File: config.mk
export PLATFORM = asap7
export DESIGN_NAME = multicycle_ctrl
export DESIGN_NICKNAME = d
export VERILOG_FILES = /design/src/rtl/mips_pkg.sv /design/src/rtl/multicycle_ctrl.sv
export SDC_FILE = /design/constraint.sdc
export NUM_CORES = 1
export LEC_CHECK = 0
export BUFFER_PORTS_ARGS = -buffer_cell BUFx2_ASAP7_75t_R
export CAP_MARGIN = 10
export CORE_UTILIZATION = 49
export CORNER = WC
export CTS_CLUSTER_DIAMETER = 40
export DETAILED_ROUTE_END_ITERATION = 16
export PLACE_DENSITY = 0.8
export REMOVE_ABC_BUFFERS = 1
export SLEW_MARGIN = 30
export SYNTH_ARGS = -nofsm -noshare
export SYNTH_HDL_FRONTEND = slang
export SYNTH_SLANG_ARGS = --single-unit
File: constraint.sdc
# times in ps, capacitances in fF
create_clock -name clk -period 360 [get_ports clk]
set_input_delay 54 -clock clk [delete_from_list [all_inputs] [get_ports clk]]
set_output_delay 54 -clock clk [all_outputs]
set_load 2 [all_outputs]
File: src/rtl/mips_pkg.sv
// Shared encodings for the multicycle MIPS control path.
package mips_pkg;

   localparam int unsigned OPCODE_W = 6;
   localparam int unsigned STATE_W  = 4;

   typedef enum logic [STATE_W-1:0] {
      ST_FETCH    = 4'd0,
      ST_DECODE   = 4'd1,
      ST_MEM_ADDR = 4'd2,
      ST_MEM_RD   = 4'd3,
      ST_MEM_WB   = 4'd4,
      ST_MEM_WR   = 4'd5,
      ST_EXEC_R   = 4'd6,
      ST_R_WB     = 4'd7,
      ST_BRANCH   = 4'd8,
      ST_JUMP     = 4'd9,
      ST_EXEC_I   = 4'd10,
      ST_I_WB     = 4'd11,
      ST_TRAP     = 4'd15
   } state_e;

   localparam logic [OPCODE_W-1:0] OP_RTYPE = 6'h00;
   localparam logic [OPCODE_W-1:0] OP_LW    = 6'h23;
   localparam logic [OPCODE_W-1:0] OP_SW    = 6'h2B;
   localparam logic [OPCODE_W-1:0] OP_BEQ   = 6'h04;
   localparam logic [OPCODE_W-1:0] OP_J     = 6'h02;
   localparam logic [OPCODE_W-1:0] OP_ADDI  = 6'h08;

   localparam logic [1:0] ALU_ADD  = 2'b00;
   localparam logic [1:0] ALU_SUB  = 2'b01;
   localparam logic [1:0] ALU_FUNC = 2'b10;

   localparam logic [1:0] SRCB_RDAT2  = 2'b00;
   localparam logic [1:0] SRCB_FOUR   = 2'b01;
   localparam logic [1:0] SRCB_IMM    = 2'b10;
   localparam logic [1:0] SRCB_IMM_SH = 2'b11;

   localparam logic [1:0] PCSRC_ALU    = 2'b00;
   localparam logic [1:0] PCSRC_ALUOUT = 2'b01;
   localparam logic [1:0] PCSRC_JUMP   = 2'b10;

   // Full control word produced by the decoder each cycle
   typedef struct packed {
      logic       pc_write;
      logic       pc_write_cond;
      logic       iord;
      logic       mem_read;
      logic       mem_write;
      logic       ir_write;
      logic       reg_dest;
      logic       mem_to_reg;
      logic       reg_write;
      logic       alu_src_a;
      logic [1:0] alu_op;
      logic [1:0] alu_src_b;
      logic [1:0] pc_source;
      logic       illegal_op;
   } ctrl_t;

endpackage

File: src/rtl/multicycle_ctrl.sv
// Multicycle MIPS controller: state register plus combinational decoder.
module multicycle_ctrl
   import mips_pkg::*;
(
   input  logic                clk,
   input  logic                rst,
   input  logic [OPCODE_W-1:0] opcode,
   input  logic                mem_ready,
   output logic                pc_write,
   output logic                pc_write_cond,
   output logic                iord,
   output logic                mem_read,
   output logic                mem_write,
   output logic                ir_write,
   output logic                reg_dest,
   output logic                mem_to_reg,
   output logic                reg_write,
   output logic                alu_src_a,
   output logic [1:0]          alu_op,
   output logic [1:0]          alu_src_b,
   output logic [1:0]          pc_source,
   output logic [STATE_W-1:0]  state,
   output logic                illegal_op
);

   state_e r_state;
   state_e w_state_next;
   ctrl_t  w_ctrl;

   // State register; reset drops straight to FETCH even mid-wait
   always_ff @(posedge clk or posedge rst) begin
      if (rst) r_state <= ST_FETCH;
      else     r_state <= w_state_next;
   end

   // Next-state logic; opcode is only looked at in DECODE and MEM_ADDR
   always_comb begin
      w_state_next = r_state;
      case (r_state)
         ST_FETCH:    if (mem_ready) w_state_next = ST_DECODE;
         ST_DECODE: begin
            case (opcode)
               OP_RTYPE:     w_state_next = ST_EXEC_R;
               OP_LW, OP_SW: w_state_next = ST_MEM_ADDR;
               OP_BEQ:       w_state_next = ST_BRANCH;
               OP_J:         w_state_next = ST_JUMP;
               OP_ADDI:      w_state_next = ST_EXEC_I;
               default:      w_state_next = ST_TRAP;
            endcase
         end
         ST_MEM_ADDR: w_state_next = (opcode == OP_LW) ? ST_MEM_RD : ST_MEM_WR;
         ST_MEM_RD:   if (mem_ready) w_state_next = ST_MEM_WB;
         ST_MEM_WB:   w_state_next = ST_FETCH;
         ST_MEM_WR:   if (mem_ready) w_state_next = ST_FETCH;
         ST_EXEC_R:   w_state_next = ST_R_WB;
         ST_R_WB:     w_state_next = ST_FETCH;
         ST_BRANCH:   w_state_next = ST_FETCH;
         ST_JUMP:     w_state_next = ST_FETCH;
         ST_EXEC_I:   w_state_next = ST_I_WB;
         ST_I_WB:     w_state_next = ST_FETCH;
         ST_TRAP:     w_state_next = ST_TRAP;
         default:     w_state_next = ST_TRAP;
      endcase
   end

   // Output decode from state; IR/PC update in FETCH only on the completing cycle
   always_comb begin
      w_ctrl = '0;
      case (r_state)
         ST_FETCH: begin
            w_ctrl.mem_read  = 1'b1;
            w_ctrl.alu_src_b = SRCB_FOUR;
            w_ctrl.alu_op    = ALU_ADD;
            w_ctrl.pc_source = PCSRC_ALU;
            w_ctrl.ir_write  = mem_ready & ~rst;
            w_ctrl.pc_write  = mem_ready & ~rst;
         end
         ST_DECODE: begin
            w_ctrl.alu_src_b = SRCB_IMM_SH;
            w_ctrl.alu_op    = ALU_ADD;
         end
         ST_MEM_ADDR, ST_EXEC_I: begin
            w_ctrl.alu_src_a = 1'b1;
            w_ctrl.alu_src_b = SRCB_IMM;
            w_ctrl.alu_op    = ALU_ADD;
         end
         ST_MEM_RD: begin
            w_ctrl.mem_read = 1'b1;
            w_ctrl.iord     = 1'b1;
         end
         ST_MEM_WB: begin
            w_ctrl.reg_write  = 1'b1;
            w_ctrl.mem_to_reg = 1'b1;
         end
         ST_MEM_WR: begin
            w_ctrl.mem_write = 1'b1;
            w_ctrl.iord      = 1'b1;
         end
         ST_EXEC_R: begin
            w_ctrl.alu_src_a = 1'b1;
            w_ctrl.alu_src_b = SRCB_RDAT2;
            w_ctrl.alu_op    = ALU_FUNC;
         end
         ST_R_WB: begin
            w_ctrl.reg_write = 1'b1;
            w_ctrl.reg_dest  = 1'b1;
         end
         ST_I_WB: begin
            w_ctrl.reg_write = 1'b1;
         end
         ST_BRANCH: begin
            w_ctrl.alu_src_a     = 1'b1;
            w_ctrl.alu_src_b     = SRCB_RDAT2;
            w_ctrl.alu_op        = ALU_SUB;
            w_ctrl.pc_write_cond = 1'b1;
            w_ctrl.pc_source     = PCSRC_ALUOUT;
         end
         ST_JUMP: begin
            w_ctrl.pc_write  = 1'b1;
            w_ctrl.pc_source = PCSRC_JUMP;
         end
         ST_TRAP: begin
            w_ctrl.illegal_op = 1'b1;
         end
         default: w_ctrl = '0;
      endcase
   end

   assign pc_write      = w_ctrl.pc_write;
   assign pc_write_cond = w_ctrl.pc_write_cond;
   assign iord          = w_ctrl.iord;
   assign mem_read      = w_ctrl.mem_read;
   assign mem_write     = w_ctrl.mem_write;
   assign ir_write      = w_ctrl.ir_write;
   assign reg_dest      = w_ctrl.reg_dest;
   assign mem_to_reg    = w_ctrl.mem_to_reg;
   assign reg_write     = w_ctrl.reg_write;
   assign alu_src_a     = w_ctrl.alu_src_a;
   assign alu_op        = w_ctrl.alu_op;
   assign alu_src_b     = w_ctrl.alu_src_b;
   assign pc_source     = w_ctrl.pc_source;
   assign illegal_op    = w_ctrl.illegal_op;
   assign state         = r_state;

endmodule
Word level (Yosys, flattened, before mapping)

Cells that the tools add are included.

Flip-flop bits (word level): 4
Bits in latches: 0
Bits in writable memories: 0
Bits in read-only memories: 0
Input port bits: 9
Output and inout bits: 21
Memories kept: 0

$add $sub $neg: 0
$mul: 0
Div/mod/pow operators: 0
$lt $le $gt $ge: 0
Equality and inequality tests: 20
Shift-type cells: 0
Muxes and demuxes: 19
Bitwise gates (word level): 2
Reductions and logical operators: 10

Operators with widths:

| cell               | number |
|---|---|
| $pmux 4 s5         | 2 |
| $pmux 4 s8         | 1 |
| $eq 4x4->1 const B | 5 |
| $eq 4x3->1 const B | 4 |
| $eq 6x6->1 const B | 2 |
| $mux 4             | 3 |
| $mux 1             | 10 |
| $eq 4x2->1 const B | 2 |
| $reduce_or 2->1    | 4 |
| $eq 6x2->1 const B | 1 |
| $eq 6x3->1 const B | 1 |
| $eq 6x4->1 const B | 1 |
| $logic_not 6->1    | 1 |
| $ne 2x2->1 const B | 3 |
| $reduce_or 5->1    | 1 |
| $eq 4x1->1 const B | 1 |
| $logic_not 4->1    | 1 |
| $pmux 2 s2         | 1 |
| $reduce_or 4->1    | 1 |
| $mux 3             | 1 |
| $reduce_and 3->1   | 1 |
| $reduce_or 3->1    | 1 |
| $pmux 1 s2         | 1 |
| $and 1x1->1        | 1 |
| $not 1->1          | 1 |

Depth between registers and ports, before layout

Gate-level depths: netlist of the first run.

Word-level depth: 4
Gate-level depth with buffers: 6
Depth with buffers taken out: 5

Worst setup path after synthesis of the first run

No wires, ideal clock.

Path kind: reg2out
Start: register r_state[2], in the netlist state[2]
End: output pc_write
Arrival time: 295.0 ps
Slack: 11.0 ps
Cell stages (with the launch flop): 6
Path buffers: 2
Cells stage by stage: DFFASRHQNx1 BUFx12f AND3x1 BUFx6f AND4x2 AO21x1

Longest elaborated chain between the ends: 2
Elaborated cells between the ends (all ways): 3
Those cells by class: eq/ne (1); mux (1); reduce/logical (1)

RTL lines:

| element                                       | RTL line              | text |
|---|---|---|
| start: declaration                            | multicycle_ctrl.sv:26 | `state_e r_state;` |
| start signal: assignment                      | multicycle_ctrl.sv:33 | `else r_state <= w_state_next;` |
| $eq 4x4->1 or $logic_not 4->1 (tied branches) | multicycle_ctrl.sv:69 | `case (r_state)` |
| $pmux 1 s2 *                                  | multicycle_ctrl.sv:69 |  |
| end: declaration                              | multicycle_ctrl.sv:9  | `output logic pc_write,` |

Mark *: on every way between the ends. The rest lies on a longest branch, timed or not.

Worst setup path after layout of the first run

Same ends and word-level chain as after synthesis.

==> results of run 1 <==
-- worst reg2reg max path: cells and delay by family, from the launching register on --
family / cells / stage delay [ps]
flip-flops: 1 / 93
buffers and inverters: 2 / 73
XOR/XNOR: 1 / 33
AND/OR/NAND/NOR: 1 / 26
AO/OA/AOI/OAI: 3 / 118
-- power groups by stage --
stage | clock (uW) | sequential [uW] | combinational [uW]
finish | 11.3 | 23.3 | 219
global route | 11.9 | 23.6 | 227
CTS | 11.0 | 23.1 | 189
detailed placement | 0 | 23.5 | 160
global placement | 0 | 23.2 | 159
floorplan | 0 | 38.1 | 100
-- path summary, 6_finish.rpt --
check                          start       end  cells past startpoint
max                         state[2]  pc_write                      5
min in group clk           opcode[3]  state[1]                      4
min                              rst  state[2]                      2
max reg2reg                 state[2]  state[0]                      7
max in group asynchronous        rst  state[3]                      2
min reg2reg                 state[2]  state[2]                      3
-- through the flow --
stage	cell area (um2)	hold WS (ps)	total power [uW]	utilization	instances
final	15.3	13.3	254	0.810	166
after detailed placement	12.2	73.3	183	0.646	145
after CTS	13.7	16.0	224	0.725	157
after global placement	12.2	72.4	182	0.646	145
after global routing	15.3	13.5	263	0.810	166
after floorplan	8.57	40.0	138	-	78
-- cells by family (layout without fill, tap and decap cells) --
logic type / count (synthesis) / in the layout / synth area share
other cells: 1 / 4 / 0.00455
buf+inv: 16 / 64 / 0.173
compound gates: 21 / 21 / 0.237
simple gates: 37 / 37 / 0.358
flops: 4 / 4 / 0.158
xor+xnor: 4 / 4 / 0.0698
-- Yosys cell counts (all sizes together), types with 2 or more instances --
master     n  area (um2)
AO22       2       0.277
AOI21      4       0.467
DFFASRHQN  4        1.52
AO221      2       0.292
AND2       8       0.700
AND3       8       0.700
NOR2       3       0.262
OR4        2       0.219
BUF        8        1.17
NAND2      4       0.350
OR3        6       0.525
AO21       9       0.787
INV        8       0.496
XNOR2      3       0.510
OR2        3       0.292
OA21       3       0.306
-- layer usage --
layer / GRT usage / vias to the layer above
M5: 0.0383 / 0
M2: 0.151 / 484
M7: 0 / -
M4: 0.0222 / 21
M6: 0 / 0
M1: - / 378
M3: 0.132 / 75
-- layout make-up --
class / count / area share
multi-input combinational: 62 / 0.455
clock buffer: 3 / 0.0143
sequential: 4 / 0.0990
timing repair buffer: 53 / 0.324
inverter: 8 / 0.0352
tap: 32 / 0.0610
tie: 4 / 0.0114
-- repair_timing --
item                       CTS  global route
resized for setup           16            29
pin swaps                    4             5
setup endpoints to repair   16            17
setup buffers                9             9
==> impl_results.md, run 1 <==
* PortBufs at 29
* VDD IR-drop max at around 0.0066 V
* CP arrival at 333 ps
* Ports at 30
* ANT cells at 0
* P per Cell Area at about 17000 nW/um2
* DRT Pass-1 Iters at 4
* Post-Synthesis Cells at 83
* CP max stage cell: DFFASRHQNx1
* Status: finished with violations
* Register area at around 1.5 um2
* GR Overflow Total at 0
* Fin crit period at 387 ps
* DRT iter0 DRCs at 22
* Clk Latency, worst-skew pair at around 53 ps
* Site Rows at 16
* Clock transition at path regs at 21 ps
* Critical path required time at 306 ps
* Startpoint Class: flop
* Final #Nets at about 150
* Sw Ratio at 0.429
* Yosys warns at 1
* Kind of critical path: flop to output pin
* Max clock buf depth at 2
* Number of global-route vias before repair at 848
* Initial Util at 0.508
* Largest net degree at the start of global routing at 10
* Seq/Total Area, Yosys at 0.158
* Final worst setup slack at -26.8 ps
* Setup TNS at -179 ps
* Switching pwr at 109 uW
* CTS Sinks at 4
* Most used flip-flop cell after synthesis: DFFASRHQNx1
* Place WS at between 7 and 8 ps
* Top layer in use: M5
* Commonest non-fill, non-tap cell in the layout: BUFx2
* Worst R2R Setup Slack at -10 ps
* Remaining DRCs at 0
* Die height at between 6 and 7 um
* Share of cells above drive strength 1 at 0.619
* Layout fillers at 95
* Die Width at 6.43 um
* Routed vias/inst at 5.77
* Area Growth Syn to Fin at 59.3%
* Period Utilization, post-route at 1.07
* Most frequent cells in the layout: 33 x BUFx2, 12 x BUFx3, 10 x BUFx6f
* Die ar. at a little over 40 um2
* CTS Buf Count at 3
* Clock root buffer master: BUFx2
* Via Count at between 900 and 1000
* Routed len/inst at 1.61 um
* Crit-path cells: BUFx6f > AND3x4 > AND4x2 > AO21x1 > BUFx3
* First-pass GRT wire length at 374 um
* Syn Area/Cell at about 0.12 um2
* Post-synth ARST share at 1.00
* Worst-Margin Slew at 88.9 ps
* Seq cells post-synth at 4
* Leak Pwr at around 0.22 uW
* Mapped cell area at 9.61 um2
* M2 WL at 91 um
* Worst Skew at 5.41 ps
* Area of the multi-input gates at about 7 um2
* CTS Hold Bufs at 0
* Relative slew slack at 0.722
* Final Max Slew Viols at 0
* Buf/Inv on CP at 2
* Max FO, Critical Path at 4
* Tot GR Track Use at 0.0700
* Setup violations, final at 15
* Core area at approximately 19 um2
* Worst path max stage delay at 87 ps
* Hpwl dp at 174 um
* Synth cell types at 32
* CTS tree: built
* Clock power share at 0.045
* Final ANT Viol Nets at 0
* M3 Routed Length at 137 um
* Comb pwr share at 0.864
* Internal power component at 145 uW
* Total Wirelength at 268 um
* Final number of hold-violating endpoints at 0
* Wire length on M4 at 25 um
* Max Cap Viol at 0
* RSZ-0062 raised after global routing: true
* Seq pwr share at 0.092
* Highest Clock Rate at 2590 MHz
* Critical Path End Type: output pin
* Worst min path class: input port to asynchronous set/reset pin
* H-Tree Depth at 1
* Crit path max-delay family: simple AND/OR/NAND/NOR gates
* Gpl congestion at ~0.48
* Max FFs per register at 4
* Failing checks: negative setup slack
No activity file was read; power rests on OpenSTA's default activity.
==> run 2, diff against run 1 <==
--- a/config.mk
+++ b/config.mk
@@ -7,6 +7,7 @@
 export LEC_CHECK = 0
 export BUFFER_PORTS_ARGS = -buffer_cell BUFx2_ASAP7_75t_R
 export CAP_MARGIN = 10
+export CORE_ASPECT_RATIO = 1.2
 export CORE_UTILIZATION = 49
 export CORNER = WC
 export CTS_CLUSTER_DIAMETER = 40
==> constraint.sdc (replaced) <==
# times in ps, capacitances in fF
create_clock -name clk -period 360 [get_ports clk]
set_input_delay 54 -clock clk [delete_from_list [all_inputs] [get_ports clk]]
set_output_delay 54 -clock clk [all_outputs]
set_load 5 [all_outputs]
==> impl_results.md, run 2 (same netlist as run 1, synthesis figures left out) <==
* Status: finished with violations
* Failing checks: negative setup slack
* Commonest non-fill, non-tap cell in the layout: BUFx2
* Die Width at 6.04 um
* CTS Sinks at 4
* CTS Hold Bufs at 0
* Relative slew slack at 0.727
* Die ar. at 41.4 um2
* Wire length on M4 at around 31 um
* RSZ-0062 raised after global routing: true
* Clk Latency, worst-skew pair at around 53 ps
* Number of global-route vias before repair at 945
* Via Count at 985
* Initial Util at 0.524
* Fin crit period at 388 ps
* Clock transition at path regs at 18 ps
* Worst path max stage delay at 114 ps
* Final #Nets at 146
* Highest Clock Rate at 2580 MHz
* Final Max Slew Viols at 0
* CTS tree: built
* Worst-Margin Slew at 87.2 ps
* Gpl congestion at 0.496
* Layout fillers at 104
* Max Cap Viol at 0
* Site Rows at 17
* CP arrival at 334 ps
* Clock root buffer master: BUFx2
* Area Growth Syn to Fin at 58.0%
* Kind of critical path: flop to output pin
* Top layer in use: M5
* Worst min path class: input port to asynchronous set/reset pin
* Setup violations, final at 16
* DRT iter0 DRCs at 18
* Startpoint Class: flop
* Tot GR Track Use at 0.0819
* CTS Buf Count at 3
* Placed Cells at 150
* Critical path required time at 306 ps
* Routed len/inst at 1.58 um
* Core area at 18.3 um2
* Reg2reg start: state[0]
* GR Overflow Total at 0
* Final Util at 0.828
* Worst R2R Setup Slack at -17 ps
* Tot Pwr at 277 uW
* VDD IR-drop max at between 0.005 and 0.006 V
* ANT cells at 0
* First-pass GRT wire length at about 420 um
* Total Wirelength at 267 um
* Share of cells above drive strength 1 at 0.615
* Ports at 30
* CP max stage cell: DFFASRHQNx1
* DRT Pass-1 Iters at 2
* Worst Skew at 4.25 ps
* Leak Pwr at roughly 0.22 uW
* Max FFs per register at 4
* Final worst setup slack at -27.8 ps
* Setup TNS at -293 ps
* Remaining DRCs at 0
* Final number of hold-violating endpoints at 0
* Largest net degree at the start of global routing at 9
* P per Cell Area at 18200 nW/um2
* Max FO, Critical Path at 7
* Final ANT Viol Nets at 0
* PortBufs at 29
* Most frequent cells in the layout: 25 x BUFx2, 23 x BUFx3, 9 x AO21x1, 9 x BUFx6f
* Reg2reg end: state[0]
* Max clock buf depth at 2
* Routed vias/inst at just under 6
* M2 WL at 76 um
* Die height at 6.85 um
* Critical Path End Type: output pin
* Hpwl dp at 185 um
* Crit-path cells: BUFx6f > AND4x2 > AO21x1 > BUFx3
* H-Tree Depth at 1
* Non-filler instance count after layout at 169
* Period Utilization, post-route at 1.08
* M3 Routed Length at 148 um
* R2r worst-path depth at 6
run 2: worst max-delay path, delay by kind of cell, from the launching register on:
family / cells / cell delay [ps]
compound gates: 1 / 27
buf+inv: 2 / 84
flops: 1 / 114
simple gates: 1 / 54
run 2: routing by layer:
layer | track usage | up-vias
M1 | - | 381
M2 | 0.141 | 509
M3 | 0.187 | 81
M4 | 0.0252 | 14
M5 | 0.0390 | 0
M6 | 0 | 0
M7 | 0 | -
run 2: worst max-delay path by stage:
| stage | to | startpoint | cells after the start |
|---|---|---|---|
| after floorplan | pc_write | state[2] | 3 |
| after global placement | state[0] | state[1] | 5 |
| after detailed placement | state[0] | state[0] | 6 |
| after CTS | pc_write | state[2] | 5 |
| after global routing | pc_write | state[2] | 5 |
| final | pc_write | state[0] | 4 |
run 2: stage by stage:
stage          setup slack, ps  cell area [um2]  hold WS (ps)
6_report                 -27.8             15.2          14.4
5_1_grt                  -40.4             15.2          13.3
4_1_cts                  -25.1             14.6          16.5
3_5_place_dp              4.21             12.5          72.0
3_3_place_gp              7.57             12.5          72.5
2_1_floorplan            -90.1             8.57          40.0
run 2: what timing repair did:
item                                   in CTS  in global routing
cloned                                      0                  0
resized for setup                          32                 14
pin swaps                                   7                  2
setup buffers                              13                  3
setup endpoints to repair                  16                 20
endpoints found under the hold margin       0                  0
run 2: final cells by class:
type / instances / area [um2] / area share
repair buffers: 54 / 4.93 / 0.325
multi-input cells: 62 / 6.85 / 0.451
flip-flops and latches: 4 / 1.52 / 0.0999
clock buffers: 3 / 0.219 / 0.0144
inverters: 8 / 0.496 / 0.0327
tie cells: 4 / 0.175 / 0.0115
well taps: 34 / 0.991 / 0.0653
run 2: power by group:
| group | internal, uW | switching, uW |
|---|---|---|
| Clock | 6.53 | 4.57 |
| Sequential | 18.5 | 4.43 |
| Combinational | 119 | 123 |
| Total | 144 | 132 |
==> run 3, diff against run 2 <==
--- a/config.mk
+++ b/config.mk
@@ -12,7 +12,7 @@
 export CORNER = WC
 export CTS_CLUSTER_DIAMETER = 40
 export DETAILED_ROUTE_END_ITERATION = 16
-export PLACE_DENSITY = 0.8
+export PLACE_DENSITY_LB_ADDON = 0.2
 export REMOVE_ABC_BUFFERS = 1
 export SLEW_MARGIN = 30
 export SYNTH_ARGS = -nofsm -noshare
==> impl_results.md, run 3 (same netlist as run 1, synthesis figures left out) <==
* Status: finished with violations
* Failing checks: negative setup slack
* Remaining DRCs at 0
* Fin crit period at around 400 ps
* Final #Nets at roughly 140
* Max FFs per register at 4
* Commonest non-fill, non-tap cell in the layout: BUFx2
* Hpwl dp at 178 um
* Worst Skew at 2.30 ps
* Worst min path class: input port to asynchronous set/reset pin
* First-pass GRT wire length at ~400 um
* Reg2reg start: state[2]
* Tot Pwr at 282 uW
* Critical path required time at 306 ps
* CTS tree: built
* Reg2reg end: state[0]
* CTS Hold Bufs at 0
* Ports at 30
* Period Utilization, post-route at 1.09
* Hold_ws at 15.7 ps
* Gpl congestion at 0.526
* DRT iter0 DRCs at 19
* Tot GR Track Use at 0.0763
* Kind of critical path: flop to output pin
* Worst-Margin Slew at 88.3 ps
* Setup violations, final at 17
* Max FO, Critical Path at 5
* Via Count at 1000
* Final Max Slew Viols at 0
* Highest Clock Rate at between 2000 and 3000 MHz
* Initial Util at 0.524
* Core area at 18.3 um2
* Die ar. at about 41 um2
* PortBufs at 29
* P per Cell Area at approximately 18000 nW/um2
* Final number of hold-violating endpoints at 0
* Area Growth Syn to Fin at 59.0%
* Routed vias/inst at ~6.1
* R2r worst-path depth at 7
* Share of cells above drive strength 1 at 0.611
* Relative slew slack at 0.724
* RSZ-0062 raised after global routing: true
* Worst setup path end: pc_write
* Final ANT Viol Nets at 0
* ANT cells at 0
* Die Width at 6.04 um
* Leak Pwr at approximately 0.22 uW
* Total Wirelength at around 290 um
* GR Overflow Total at 0
* CTS Sinks at 4
* Clk Latency, worst-skew pair at just over 50 ps
* VDD IR-drop max at 0.00709 V
* Max Cap Viol at 0
* Worst R2R Setup Slack at -27 ps
* H-Tree Depth at 1
* Most frequent cells in the layout: 23 x BUFx2, 15 x BUFx6f, 15 x BUFx3
* Largest net degree at the start of global routing at 9
* Setup TNS at -338 ps
* CTS Buf Count at 3
* Startpoint Class: flop
* CP Launch Point: state[3]
* Clock root buffer master: BUFx2
* Final worst setup slack at -34.0 ps
* Site Rows at 17
* Critical Path End Type: output pin
* Max clock buf depth at 2
* CP arrival at 340 ps
* Die height at 6.85 um
* DRT Pass-1 Iters at 2
* Number of global-route vias before repair at 910
* Clock transition at path regs at 16 ps
* Routed len/inst at 1.75 um
[run 3: cell types whose count changed in the layout (fill, tap and decap cells not counted)]
cell    delta
BUFx6f     +6
INVx3      +1
BUFx2      -2
NOR2x2     +1
NOR2x1     -1
INVx2      -1
BUFx3      -8
[run 3: final cells by class]
class                   instances  area [um2]
flip-flops and latches          4        1.52
well taps                      34       0.991
tie cells                       4       0.175
repair buffers                 50        4.96
fillers                        83        3.06
multi-input cells              62        6.91
clock buffers                   3       0.219
inverters                       8       0.510
[run 3: how the worst min path moves through the flow]
stage | endpoint | cells past startpoint | startpoint | slack [ps]
detailed placement | state[0] | 2 | rst | 72
CTS | state[2] | 2 | rst | 16
floorplan | state[0] | 1 | rst | 40
global route | state[2] | 2 | rst | 16
global placement | state[0] | 2 | rst | 70
finish | state[2] | 2 | rst | 16
[run 3: metrics by stage]
stage          worst slack [ps]   util  instance area (um2)  cells
4_1_cts                   -26.8  0.784                 14.4    162
6_report                  -34.0  0.833                 15.3    165
5_1_grt                   -41.5  0.833                 15.3    165
2_1_floorplan             -90.1      -                 8.57     78
3_5_place_dp               13.1  0.669                 12.3    146
3_3_place_gp               15.4  0.669                 12.3    146
[run 3: report_power, final]
part | leakage [uW] | total, uW | switching, uW | internal [uW]
clock network | 0.00283 | 11.0 | 4.47 | 6.52
logic | 0.211 | 248 | 126 | 121
registers | 0.00943 | 23.0 | 4.44 | 18.5
total | 0.223 | 282 | 135 | 147
[run 3: repair_timing]
action / 4_1_cts / 5_1_grt
setup buffers: 13 / 3
pin swaps: 5 / 2
resized for setup: 30 / 19
endpoints found under the setup margin: 15 / 20
[run 3: critical path, stage by stage (launching register included)]
cell         delay, ps
DFFASRHQNx1        119
AND3x4              65
AND4x2              31
AO21x1              36
BUFx3               37
[run 3: per-layer routing]
metal | wire length (um) | vias to the layer above | part of all wire | GRT usage
M7 | 0 | - | 0 | 0
M6 | 0 | 0 | 0 | 0
M5 | 14 | 0 | 0.048 | 0.0420
M4 | 34 | 18 | 0.12 | 0.0231
M3 | 160 | 90 | 0.55 | 0.175
M2 | 80 | 519 | 0.28 | 0.125
M1 | - | 373 | - | -
